==> src/rtl/muldiv_sequencer.sv <==
// muldiv_sequencer: control-step sequencer for MUL/DIV on the mini_cpu data_path.
// Runs rb->Y, rc+op->Z, Zlow->LO/GPR, Zhigh->HI/GPR, then pulses done.
// Ports:
//   clk_i            system clock, rising edge
//   clear_i          synchronous active-low reset
//   start_i          request pulse, accepted only in IDLE
//   is_div_i         0 = multiply, 1 = divide (latched on accept)
//   rb_i, rc_i       operand register indices (latched on accept)
//   to_gpr_i         0 = write back to LO/HI, 1 = write back to GPRs
//   rd_lo_i, rd_hi_i GPR targets for Zlow/Zhigh when to_gpr_i=1
//   rout_o, rin_o    one-hot GPR bus-out / load enables
//   yin_o, zhighin_o, zlowin_o, zhighout_o, zlowout_o, hiin_o, loin_o  strobes
//   op_o             ALU operation select
//   busy_o, done_o   sequence in progress / one-cycle completion pulse
module muldiv_sequencer #(
  parameter logic [4:0]  OP_MUL   = 5'b01010,
  parameter logic [4:0]  OP_DIV   = 5'b01011,
  parameter int unsigned ALU_WAIT = 0
) (
  input  logic        clk_i,
  input  logic        clear_i,
  input  logic        start_i,
  input  logic        is_div_i,
  input  logic [3:0]  rb_i,
  input  logic [3:0]  rc_i,
  input  logic        to_gpr_i,
  input  logic [3:0]  rd_lo_i,
  input  logic [3:0]  rd_hi_i,
  output logic [15:0] rout_o,
  output logic [15:0] rin_o,
  output logic        yin_o,
  output logic [4:0]  op_o,
  output logic        zhighin_o,
  output logic        zlowin_o,
  output logic        zhighout_o,
  output logic        zlowout_o,
  output logic        hiin_o,
  output logic        loin_o,
  output logic        busy_o,
  output logic        done_o
);

  localparam int unsigned NREG      = 16;
  localparam logic [3:0]  WAIT_LAST = 4'(ALU_WAIT % 16);

  typedef enum logic [2:0] {
    S_IDLE, S_LOAD_Y, S_EXEC, S_WB_LO, S_WB_HI, S_DONE
  } state_e;

  state_e            state_q;
  logic [3:0]        cnt_q;
  logic              is_div_q, to_gpr_q;
  logic [3:0]        rb_q, rc_q, rd_lo_q, rd_hi_q;
  logic [NREG-1:0]   rout_q, rin_q;
  logic [4:0]        op_q;
  logic              yin_q, zload_q, zhout_q, zlout_q, hiin_q, loin_q, busy_q, done_q;

  function automatic logic [NREG-1:0] onehot(input logic [3:0] idx);
    onehot      = '0;
    onehot[idx] = 1'b1;
  endfunction

  // Outputs are registered alongside the state they belong to: each
  // transition loads the strobes of the state being entered.
  always_ff @(posedge clk_i) begin
    if (!clear_i) begin
      state_q  <= S_IDLE;
      cnt_q    <= '0;
      is_div_q <= 1'b0;
      to_gpr_q <= 1'b0;
      rb_q     <= '0;
      rc_q     <= '0;
      rd_lo_q  <= '0;
      rd_hi_q  <= '0;
      rout_q   <= '0;
      rin_q    <= '0;
      op_q     <= '0;
      yin_q    <= 1'b0;
      zload_q  <= 1'b0;
      zhout_q  <= 1'b0;
      zlout_q  <= 1'b0;
      hiin_q   <= 1'b0;
      loin_q   <= 1'b0;
      busy_q   <= 1'b0;
      done_q   <= 1'b0;
    end else begin
      rout_q  <= '0;
      rin_q   <= '0;
      op_q    <= '0;
      yin_q   <= 1'b0;
      zload_q <= 1'b0;
      zhout_q <= 1'b0;
      zlout_q <= 1'b0;
      hiin_q  <= 1'b0;
      loin_q  <= 1'b0;
      busy_q  <= 1'b0;
      done_q  <= 1'b0;
      case (state_q)
        S_IDLE: begin
          if (start_i) begin
            is_div_q <= is_div_i;
            to_gpr_q <= to_gpr_i;
            rb_q     <= rb_i;
            rc_q     <= rc_i;
            rd_lo_q  <= rd_lo_i;
            rd_hi_q  <= rd_hi_i;
            state_q  <= S_LOAD_Y;
            rout_q   <= onehot(rb_i);
            yin_q    <= 1'b1;
            busy_q   <= 1'b1;
          end
        end
        S_LOAD_Y: begin
          state_q <= S_EXEC;
          cnt_q   <= '0;
          rout_q  <= onehot(rc_q);
          op_q    <= is_div_q ? OP_DIV : OP_MUL;
          zload_q <= (WAIT_LAST == 4'd0);
          busy_q  <= 1'b1;
        end
        S_EXEC: begin
          busy_q <= 1'b1;
          if (cnt_q == WAIT_LAST) begin
            state_q <= S_WB_LO;
            zlout_q <= 1'b1;
            if (to_gpr_q) rin_q  <= onehot(rd_lo_q);
            else          loin_q <= 1'b1;
          end else begin
            // Z strobe is pre-loaded so it lands on the last EXEC cycle.
            cnt_q   <= 4'(cnt_q + 4'd1);
            rout_q  <= onehot(rc_q);
            op_q    <= is_div_q ? OP_DIV : OP_MUL;
            zload_q <= (4'(cnt_q + 4'd1) == WAIT_LAST);
          end
        end
        S_WB_LO: begin
          state_q <= S_WB_HI;
          zhout_q <= 1'b1;
          busy_q  <= 1'b1;
          if (to_gpr_q) rin_q  <= onehot(rd_hi_q);
          else          hiin_q <= 1'b1;
        end
        S_WB_HI: begin
          state_q <= S_DONE;
          done_q  <= 1'b1;
        end
        S_DONE:  state_q <= S_IDLE;
        default: state_q <= S_IDLE;
      endcase
    end
  end

  assign rout_o     = rout_q;
  assign rin_o      = rin_q;
  assign yin_o      = yin_q;
  assign op_o       = op_q;
  assign zhighin_o  = zload_q;
  assign zlowin_o   = zload_q;
  assign zhighout_o = zhout_q;
  assign zlowout_o  = zlout_q;
  assign hiin_o     = hiin_q;
  assign loin_o     = loin_q;
  assign busy_o     = busy_q;
  assign done_o     = done_q;

endmodule

==> config.mk <==
export PLATFORM = ihp-sg13g2
export DESIGN_NAME = muldiv_sequencer
export DESIGN_NICKNAME = d
export VERILOG_FILES = /design/src/rtl/muldiv_sequencer.sv
export SDC_FILE = /design/constraint.sdc
export NUM_CORES = 1
export LEC_CHECK = 0
export BUFFER_PORTS_ARGS = -buffer_cell sg13g2_buf_2
export CAP_MARGIN = 20
export CORE_MARGIN = 20
export CORE_UTILIZATION = 40
export DETAILED_ROUTE_END_ITERATION = 6
export SYNTH_ARGS = -nofsm -noshare
export SYNTH_HDL_FRONTEND = slang
export SYNTH_SLANG_ARGS = --single-unit
==> constraint.sdc <==
create_clock -name clk_i -period 1.74 [get_ports clk_i]
set_clock_uncertainty 0.15 [all_clocks]
set_input_delay 0.348 -clock clk_i [delete_from_list [all_inputs] [get_ports clk_i]]
set_output_delay 0.348 -clock clk_i [all_outputs]
set_load 0.05 [all_outputs]
==> flow_metrics.tcl, run 1 <==
set metrics [dict create \
    drv_fanout 1 \
    nets 472 \
    hold_buffers 0 \
    crit_chain "buf_1 -> nand2b_1 -> o21ai_1 -> nand3b_1 -> o21ai_1" \
    clock_sinks 63 \
    rrSetupSlack_ns 0.21 \
    vias 2454 \
    path_buf_inv 1 \
    end_kind "flop" \
    critPathMaxStageDelay_ns 0.30 \
    peakVddDrop_mv 4.99 \
    setup_violations 0 \
    drive_gt1_share_pct 18.9 \
    crit_cells 5 \
    max_freq_ghz 0.652 \
    drtIter0Drc 167 \
    maxCapViolCount 0 \
    hold_viol_final 0 \
    violations "fanout limit" \
    status "finished with violations" \
    leakagePower_nw 403 \
    die_w_um 156 \
    setup_tns_ns 0 \
    ant_nets 0 \
    holdCritStartpoint "to_gpr_i" \
    grt_max_degree 17 \
    grt_pass1_vias 2494 \
    cts_tree "built" \
    cts_buffers 17 \
    postCtsSetupBuffers 0 \
    htreeDepth 4 \
    cpMostUsedCell "o21ai_1" \
    overflow 0 \
    critPathSlowestCell "nand3b_1" \
    taps 0 \
    yosys_warnings 1 \
    die_h_um 156 \
    worstReg2RegStart "state_q[0]" \
    track_usage_pct 6.10 \
    finalCriticalPeriod_ns 1.53 \
    slew_viol_final 0 \
    antenna_found_initial 0 \
    required_ns 1.77 \
    maxSlewHeadroom_pct 83.4 \
    clk_path_buf_depth 2 \
    synth.area.top_cells "dfrbpq_1, nand2_1, o21ai_1" \
    fin_crit_sh_pct 88.2 \
    endpoint "rout_o[11]" \
    synth.avg_cell_area_um2 17.4 \
    synth_top_area_share_pct 57.7 \
    num_antenna_cells 0 \
    firstDrtPassIters 4 \
    cts-root-buf "buf_4" \
    fp.dieArea_um2 24200 \
    port_buffers 64 \
    post_cts_resized 0 \
    fp-row-count 29 \
    ys_types 30 \
    start_kind "flop" \
    io_pins 67 \
    power.density_nw_per_um2 506 \
    grt_setup_unrepaired "no" \
    fin_total_pwr_mw 3.39 \
    core_um2 12600 \
    arrival_ns 1.56 \
    r2r_end "rout_o[11]" \
    setup.worst_path.class "flop to flop" \
    start_util_pct 42.4 \
    worst_pin_slew_ns 0.417 \
    wl_per_cell_um 23.2 \
    drc_errors 0 \
    ys_seq_area_share_pct 57.7 \
    synth_top_area_cell "dfrbpq_1" \
    clk_pin_slew_worst_paths_ns 0.03 \
    ys_ff_latch 63 \
    critPathMaxFanout 8 \
    routed_wl_um 10400 \
    area_delta_synth_final_pct 25.0 \
    clock_latency_ns 0.33 \
    crit_family "simple AND/OR/NAND/NOR gates" \
    crit_start "state_q[0]" \
    synth.cell_area_um2 5350 \
    finalWeightedCongestion 0.491 \
    grt_pass1_wl_um 16100 \
    netlist_instances 308 \
    rr_worst_depth 5 \
    vias_per_cell 5.45 \
    worst_hold_path_type "input port to flop" \
    post-dp-hpwl_um 8250 \
]
## worst min path at each step
| stage | cells after the start | slack (ns) | end |
|---|---|---|---|
| floorplan | 1 | 0.10 | op_o[0] |
| global route | 3 | 0.02 | rd_hi_q[3] |
| global placement | 1 | 0.13 | op_o[0] |
| detailed placement | 1 | 0.14 | op_o[0] |
| CTS | 3 | 0.03 | rd_lo_q[3] |
| finish | 3 | 0.04 | to_gpr_q |
## final cells by class
type | count | area (um^2)
fillers | 716 | 5940
flip-flops and latches | 63 | 3090
multi-input cells | 209 | 1950
repair buffers | 83 | 719
tie cells | 65 | 472
clock buffers | 17 | 392
inverters | 12 | 65.3
clock inverters | 1 | 5.44
## per-stage QoR
step	instances	hold slack [ns]	worst slack (ns)	area (um^2)	utilization [%]
2_1_floorplan	371	0.105	0.477	5810	-
3_3_place_gp	432	0.133	0.276	6290	49.8
3_5_place_dp	432	0.139	0.238	6290	49.8
4_1_cts	450	0.0328	0.224	6690	53.0
5_1_grt	450	0.0173	0.0484	6690	53.0
6_report	450	0.0429	0.206	6690	53.0
## worst reg2reg max path, stage delays in order (launching register included)
cell and delay [ns]:
dfrbpq_1 0.25, buf_1 0.19, nand2b_1 0.14, o21ai_1 0.19, nand3b_1 0.30, o21ai_1 0.17
## cell families (layout without fill, tap and decap cells)
group,Yosys count,in the layout,synth area share [%]
buffers and inverters,34,113,5.59
AO/OA/AOI/OAI,62,62,10.9
AND/OR/NAND/NOR,147,147,25.6
flip-flops,63,63,57.7
other,2,65,0.271
## metal layers
layer,track usage [%],wire length (um)
Metal2,15.4,5420
Metal3,9.64,4780
Metal4,0,240
Metal5,0,0
## power by group
part	switching (mW)	internal (mW)
clock	0.386	0.693
sequential	0.0296	2.02
combinational	0.177	0.0766
total	0.592	2.79
## cell usage in the layout (no fill, tap or decap), types with 7 or more instances in the layout
master    Yosys  final
buf_2         7     64
dfrbpq_1     63     63
tiehi         1     63
nand2_1      41     41
o21ai_1      30     30
nand3_1      28     28
a21oi_1      25     25
buf_1        12     19
buf_8         1     16
inv_1        12     13
nor2b_1      11     11
nor4_1       11     11
nand2b_1      9      9
nor2_1        8      8
nand4_1       8      8
nor3_1        7      7
## flip-flops by register name (all words and copies together) (netlist names)
register	flops
rin_o	16
zhighout_o	1
rd_lo_q	4
loin_o	1
hiin_o	1
op_o	2
zlowout_o	1
rc_q	4
state_q	3
to_gpr_q	1
zhighin_o	1
is_div_q	1
yin_o	1
cnt_q	4
busy_o	1
rd_hi_q	4
rout_o	16
done_o	1
## cells in the mapped netlist (all sizes together)
cell	n
buf	22
and2	6
nand3b	5
tielo	1
o21ai	30
nand3	28
tiehi	1
or4	2
or2	1
dfrbpq	63
nor4	12
inv	12
nor2b	11
nor2	8
nand4	8
nand2b	11
a21oi	25
a21o	4
a22oi	3
and4	5
and3	1
nand2	41
nor3	8
(Power assumes the default switching activity.)
==> run 2: changes to the inputs <==
CORE_UTILIZATION = 50   (was 40)
PLACE_DENSITY = 0.75   (was not set)
==> run 2 against run 1 <==
The run still ends with fanout limit unresolved. Fmax grew 1.2%. Hold slack worse by 0.0050 ns. Global-route usage rose by 0.91 points. Die area is 15% lower. Sequential share of layout area is essentially flat. Critical path type unchanged.
==> flow_metrics.tcl, run 2 (same netlist as run 1, synthesis figures left out) <==
set metrics [dict create \
    status "finished with violations" \
    violations "fanout limit" \
    power.density_nw_per_um2 506 \
    worst_pin_slew_ns 0.430 \
    taps 0 \
    cts-root-buf "buf_4" \
    setup_violations 0 \
    rr_worst_depth 7 \
    grt_pass1_wl_um 15600 \
    crit_cells 7 \
    post_cts_resized 0 \
    overflow 0 \
    antenna_found_initial 0 \
    wl_per_cell_um 22.6 \
    die_h_um 143 \
    hold_ws_ns 0.0379 \
    final_cell_mix "buf_2, dfrbpq_1, tiehi" \
    num_antenna_cells 0 \
    postCtsSetupBuffers 0 \
    end_kind "flop" \
    hold_path_depth 3 \
    route.metal3.wl_um 4550 \
    grt_max_degree 17 \
    area_delta_synth_final_pct 25.2 \
    start_kind "flop" \
    finalWeightedCongestion 0.507 \
    clock_sinks 63 \
    firstDrtPassIters 4 \
    vias 2521 \
    routed_wl_um 10200 \
    cts_tree "built" \
    vias_per_cell 5.59 \
    fillCellCount 519 \
    wl_metal2_um 5330 \
    final_cells 451 \
    cts_buffers 17 \
    start_util_pct 52.8 \
    final_common_cell "buf_2" \
    arrival_ns 1.58 \
    required_ns 1.80 \
    fin_crit_sh_pct 87.1 \
    max_freq_ghz 0.660 \
    dr_wl_metal4_um 295 \
    drtIter0Drc 169 \
    setup_tns_ns 0 \
    peakVddDrop_mv 5.57 \
    grt_setup_unrepaired "no" \
    slew_viol_final 0 \
    final_core_util_pct 66.0 \
    fp.dieArea_um2 20600 \
    worst_hold_path_type "input port to flop" \
    setup.worst_path.class "flop to flop" \
    core_um2 10100 \
    crit_chain "buf_1 -> nor2_1 -> buf_1 -> nand2_1 -> buf_1 -> nand2_1 -> a21oi_1" \
    fp-row-count 26 \
    dpl.cell_count 433 \
    path_buf_inv 3 \
    drive_gt1_share_pct 18.8 \
    ant_nets 0 \
    maxCapViolCount 0 \
    grt_pass1_vias 2521 \
    finalCriticalPeriod_ns 1.52 \
    track_usage_pct 7.01 \
    maxSlewHeadroom_pct 82.9 \
    clock_latency_ns 0.33 \
    die_w_um 143 \
    crit_family "buffers and inverters" \
    nets 473 \
    io_pins 67 \
    clk_pin_slew_worst_paths_ns 0.03 \
    htreeDepth 4 \
    hold_buffers 0 \
    clk_path_buf_depth 2 \
    port_buffers 64 \
    drv_fanout 1 \
    critPathMaxStageDelay_ns 0.23 \
    post-dp-hpwl_um 8140 \
    critPathSlowestCell "dfrbpq_1" \
    drc_errors 0 \
    hold_viol_final 0 \
    leakagePower_nw 250 \
    critPathMaxFanout 8 \
    cpMostUsedCell "buf_1" \
]
==> run 2: per-stage QoR <==
stage	power [mW]	cell area (um^2)	worst slack (ns)
after floorplan	2.25	5810	0.477
after global placement	2.32	6300	0.288
after detailed placement	2.32	6300	0.252
after CTS	3.40	6700	0.242
after global routing	3.49	6700	0.133
final	3.39	6700	0.224
==> run 2: worst register-to-register path, delay by kind of cell (launching register included) <==
family                 cells  stage delay (ns)
and+or+nand+nor            3             0.45
DFF                        1             0.23
AOI/OAI and AO/OA          1             0.07
buffers and inverters      3             0.50
==> run 2: final cells by class <==
class / count / area (um^2) / area share, %
clock inverter: 1 / 5.44 / 0.0813
inverter: 12 / 65.3 / 0.975
clock buffer: 17 / 392 / 5.85
multi-input combinational: 209 / 1950 / 29.1
tie: 65 / 472 / 7.04
timing repair buffer: 84 / 726 / 10.8
sequential: 63 / 3090 / 46.1
==> run 2: layer usage <==
layer,track usage [%],vias to the layer above,part of all wire [%]
Metal3,11.2,81,45
Metal5,0,-,0
Metal4,0,0,2.9
Metal1,-,1350,-
Metal2,17.6,1090,52
==> run 2: power by group <==
group          internal, mW  switching [mW]
clock network         0.693           0.388
registers              2.02          0.0299
logic                0.0771           0.177
==> run 2: worst paths after layout <==
path / startpoint / to / slack [ns]
setup / recovery: state_q[0] / rd_hi_q[3] / 0.22
setup reg to reg: state_q[0] / rd_hi_q[3] / 0.22
hold reg to reg: is_div_q / op_o[0] / 0.12
hold / removal: rd_hi_i[2] / rd_hi_q[2] / 0.04
==> run 3: changes to the inputs <==
CORE_UTILIZATION = 40   (was 50)
CTS_BUF_LIST = sg13g2_buf_8 sg13g2_buf_16   (was not set)
PLACE_DENSITY = not set   (was 0.75)
==> run 3 against run 2 <==
The flow still finishes with violations (fanout limit). Wire length rose by 3.2%. Sequential share of layout area shrank 2.3 points. Final cell count decreased by 0.22%. Clock-buffer cell count did not move. Largest cell class unchanged. Critical endpoint is now rout_o[11]. Highest routed layer unchanged. Non-clock buffer count down 1.
==> flow_metrics.tcl, run 3 (same netlist as run 1, synthesis figures left out) <==
set metrics [dict create \
    arrival_ns 1.53 \
    violations "fanout limit" \
    setup.worst_path.class "flop to flop" \
    power.density_nw_per_um2 594 \
    holdCritStartpoint "rd_hi_i[0]" \
    hold_path_depth 3 \
    critPathMaxStageDelay_ns 0.30 \
    post-dp-hpwl_um 8250 \
    cts-root-buf "buf_8" \
    end_kind "flop" \
    area_delta_synth_final_pct 31.7 \
    vias 2445 \
    leakagePower_nw 394 \
    hold_viol_final 0 \
    num_antenna_cells 0 \
    grt_pass1_wl_um 16300 \
    final_cells 450 \
    vias_per_cell 5.43 \
    rrSetupSlack_ns 0.21 \
    clk_path_buf_depth 2 \
    die_h_um 156 \
    final_cell_mix "buf_2, dfrbpq_1, tiehi" \
    grt_setup_unrepaired "no" \
    clk_pin_slew_worst_paths_ns 0.03 \
    crit_chain "buf_1 -> nand2b_1 -> o21ai_1 -> nand3b_1 -> o21ai_1" \
    grt_max_degree 17 \
    fp-row-count 29 \
    dpl.cell_count 432 \
    wl_per_cell_um 23.3 \
    critPathSlowestCell "nand3b_1" \
    drv_fanout 1 \
    drtIter0Drc 131 \
    start_util_pct 42.4 \
    port_buffers 64 \
    track_usage_pct 6.13 \
    setup_tns_ns 0 \
    cpMostUsedCell "o21ai_1" \
    clock_sinks 63 \
    fp.dieArea_um2 24200 \
    grt_pass1_vias 2520 \
    clock_latency_ns 0.29 \
    postCtsSetupBuffers 0 \
    routed_wl_um 10500 \
    r2r_end "rout_o[11]" \
    maxCapViolCount 0 \
    fillCellCount 679 \
    dr_wl_metal4_um 158 \
    place_worst_setup_slack_ns 0.238 \
    route.metal3.wl_um 4780 \
    multiInputGateArea_um2 1950 \
    io_pins 67 \
    slew_viol_final 0 \
    setup_violations 0 \
    ant_nets 0 \
    drive_gt1_share_pct 18.9 \
    cts_tree "built" \
    worstReg2RegStart "state_q[0]" \
    drc_errors 0 \
    core_um2 12600 \
    final_common_cell "buf_2" \
    maxSlewHeadroom_pct 84.0 \
    cts_buffers 17 \
    status "finished with violations" \
    overflow 0 \
    peakVddDrop_mv 10.9 \
    nets 472 \
    wl_metal2_um 5560 \
    post_cts_resized 0 \
    taps 0 \
    max_freq_ghz 0.652 \
    worst_pin_slew_ns 0.402 \
    antenna_found_initial 0 \
    start_kind "flop" \
    worst_slack_ns 0.207 \
    seq_area_um2 3090 \
    fin_crit_sh_pct 88.1 \
    die_w_um 156 \
    finalCriticalPeriod_ns 1.53 \
    worst_hold_path_type "input port to flop" \
    htreeDepth 4 \
    rr_worst_depth 5 \
    holdPathEnd "rd_hi_q[0]" \
    firstDrtPassIters 4 \
    hold_buffers 0 \
    finalWeightedCongestion 0.491 \
    critPathMaxFanout 8 \
    required_ns 1.74 \
]
## run 3: cell type report
class | count | share of cell area, %
inverters | 12 | 0.927
clock buffers | 17 | 10.6
multi-input cells | 209 | 27.7
flip-flops and latches | 63 | 43.8
repair buffers | 83 | 10.2
tie cells | 65 | 6.69
clock inverters | 1 | 0.0772
## run 3: worst max-delay path by stage
stage | start | to | slack (ns) | cells after the start
floorplan | start_i | rout_o[15] | 0.48 | 6
global placement | clear_i | rin_o[15] | 0.28 | 5
detailed placement | state_q[0] | rout_o[11] | 0.24 | 5
CTS | state_q[0] | rout_o[11] | 0.23 | 5
global route | state_q[0] | rout_o[11] | 0.08 | 5
finish | state_q[0] | rout_o[11] | 0.21 | 5
## run 3: worst max-delay path: cells and delay by family (launching register included)
family                 cells  cell delay [ns]
buffers and inverters      1             0.19
and+or+nand+nor            2             0.44
DFF                        1             0.25
AOI/OAI and AO/OA          2             0.36
## run 3: metrics by stage
stage	hold WS (ns)	total power, mW	util, %	instance area [um^2]
2_1_floorplan	0.105	2.25	-	5810
3_3_place_gp	0.133	2.32	49.8	6290
3_5_place_dp	0.139	2.32	49.8	6290
4_1_cts	0.0736	4.21	55.8	7050
5_1_grt	0.0793	4.31	55.8	7050
6_report	0.0868	4.18	55.8	7050
## run 3: where the power goes
part	internal [mW]	total (mW)	switching (mW)
Combinational	0.0766	0.254	0.177
Sequential	2.03	2.06	0.0297
Clock	1.37	1.87	0.500
## run 3: routing by layer
layer,up-vias,part of all wire [%],track usage (%)
Metal1,1342,-,-
Metal2,1066,53,15.2
Metal3,37,45,9.91
Metal4,0,1.5,0
Metal5,-,0,0
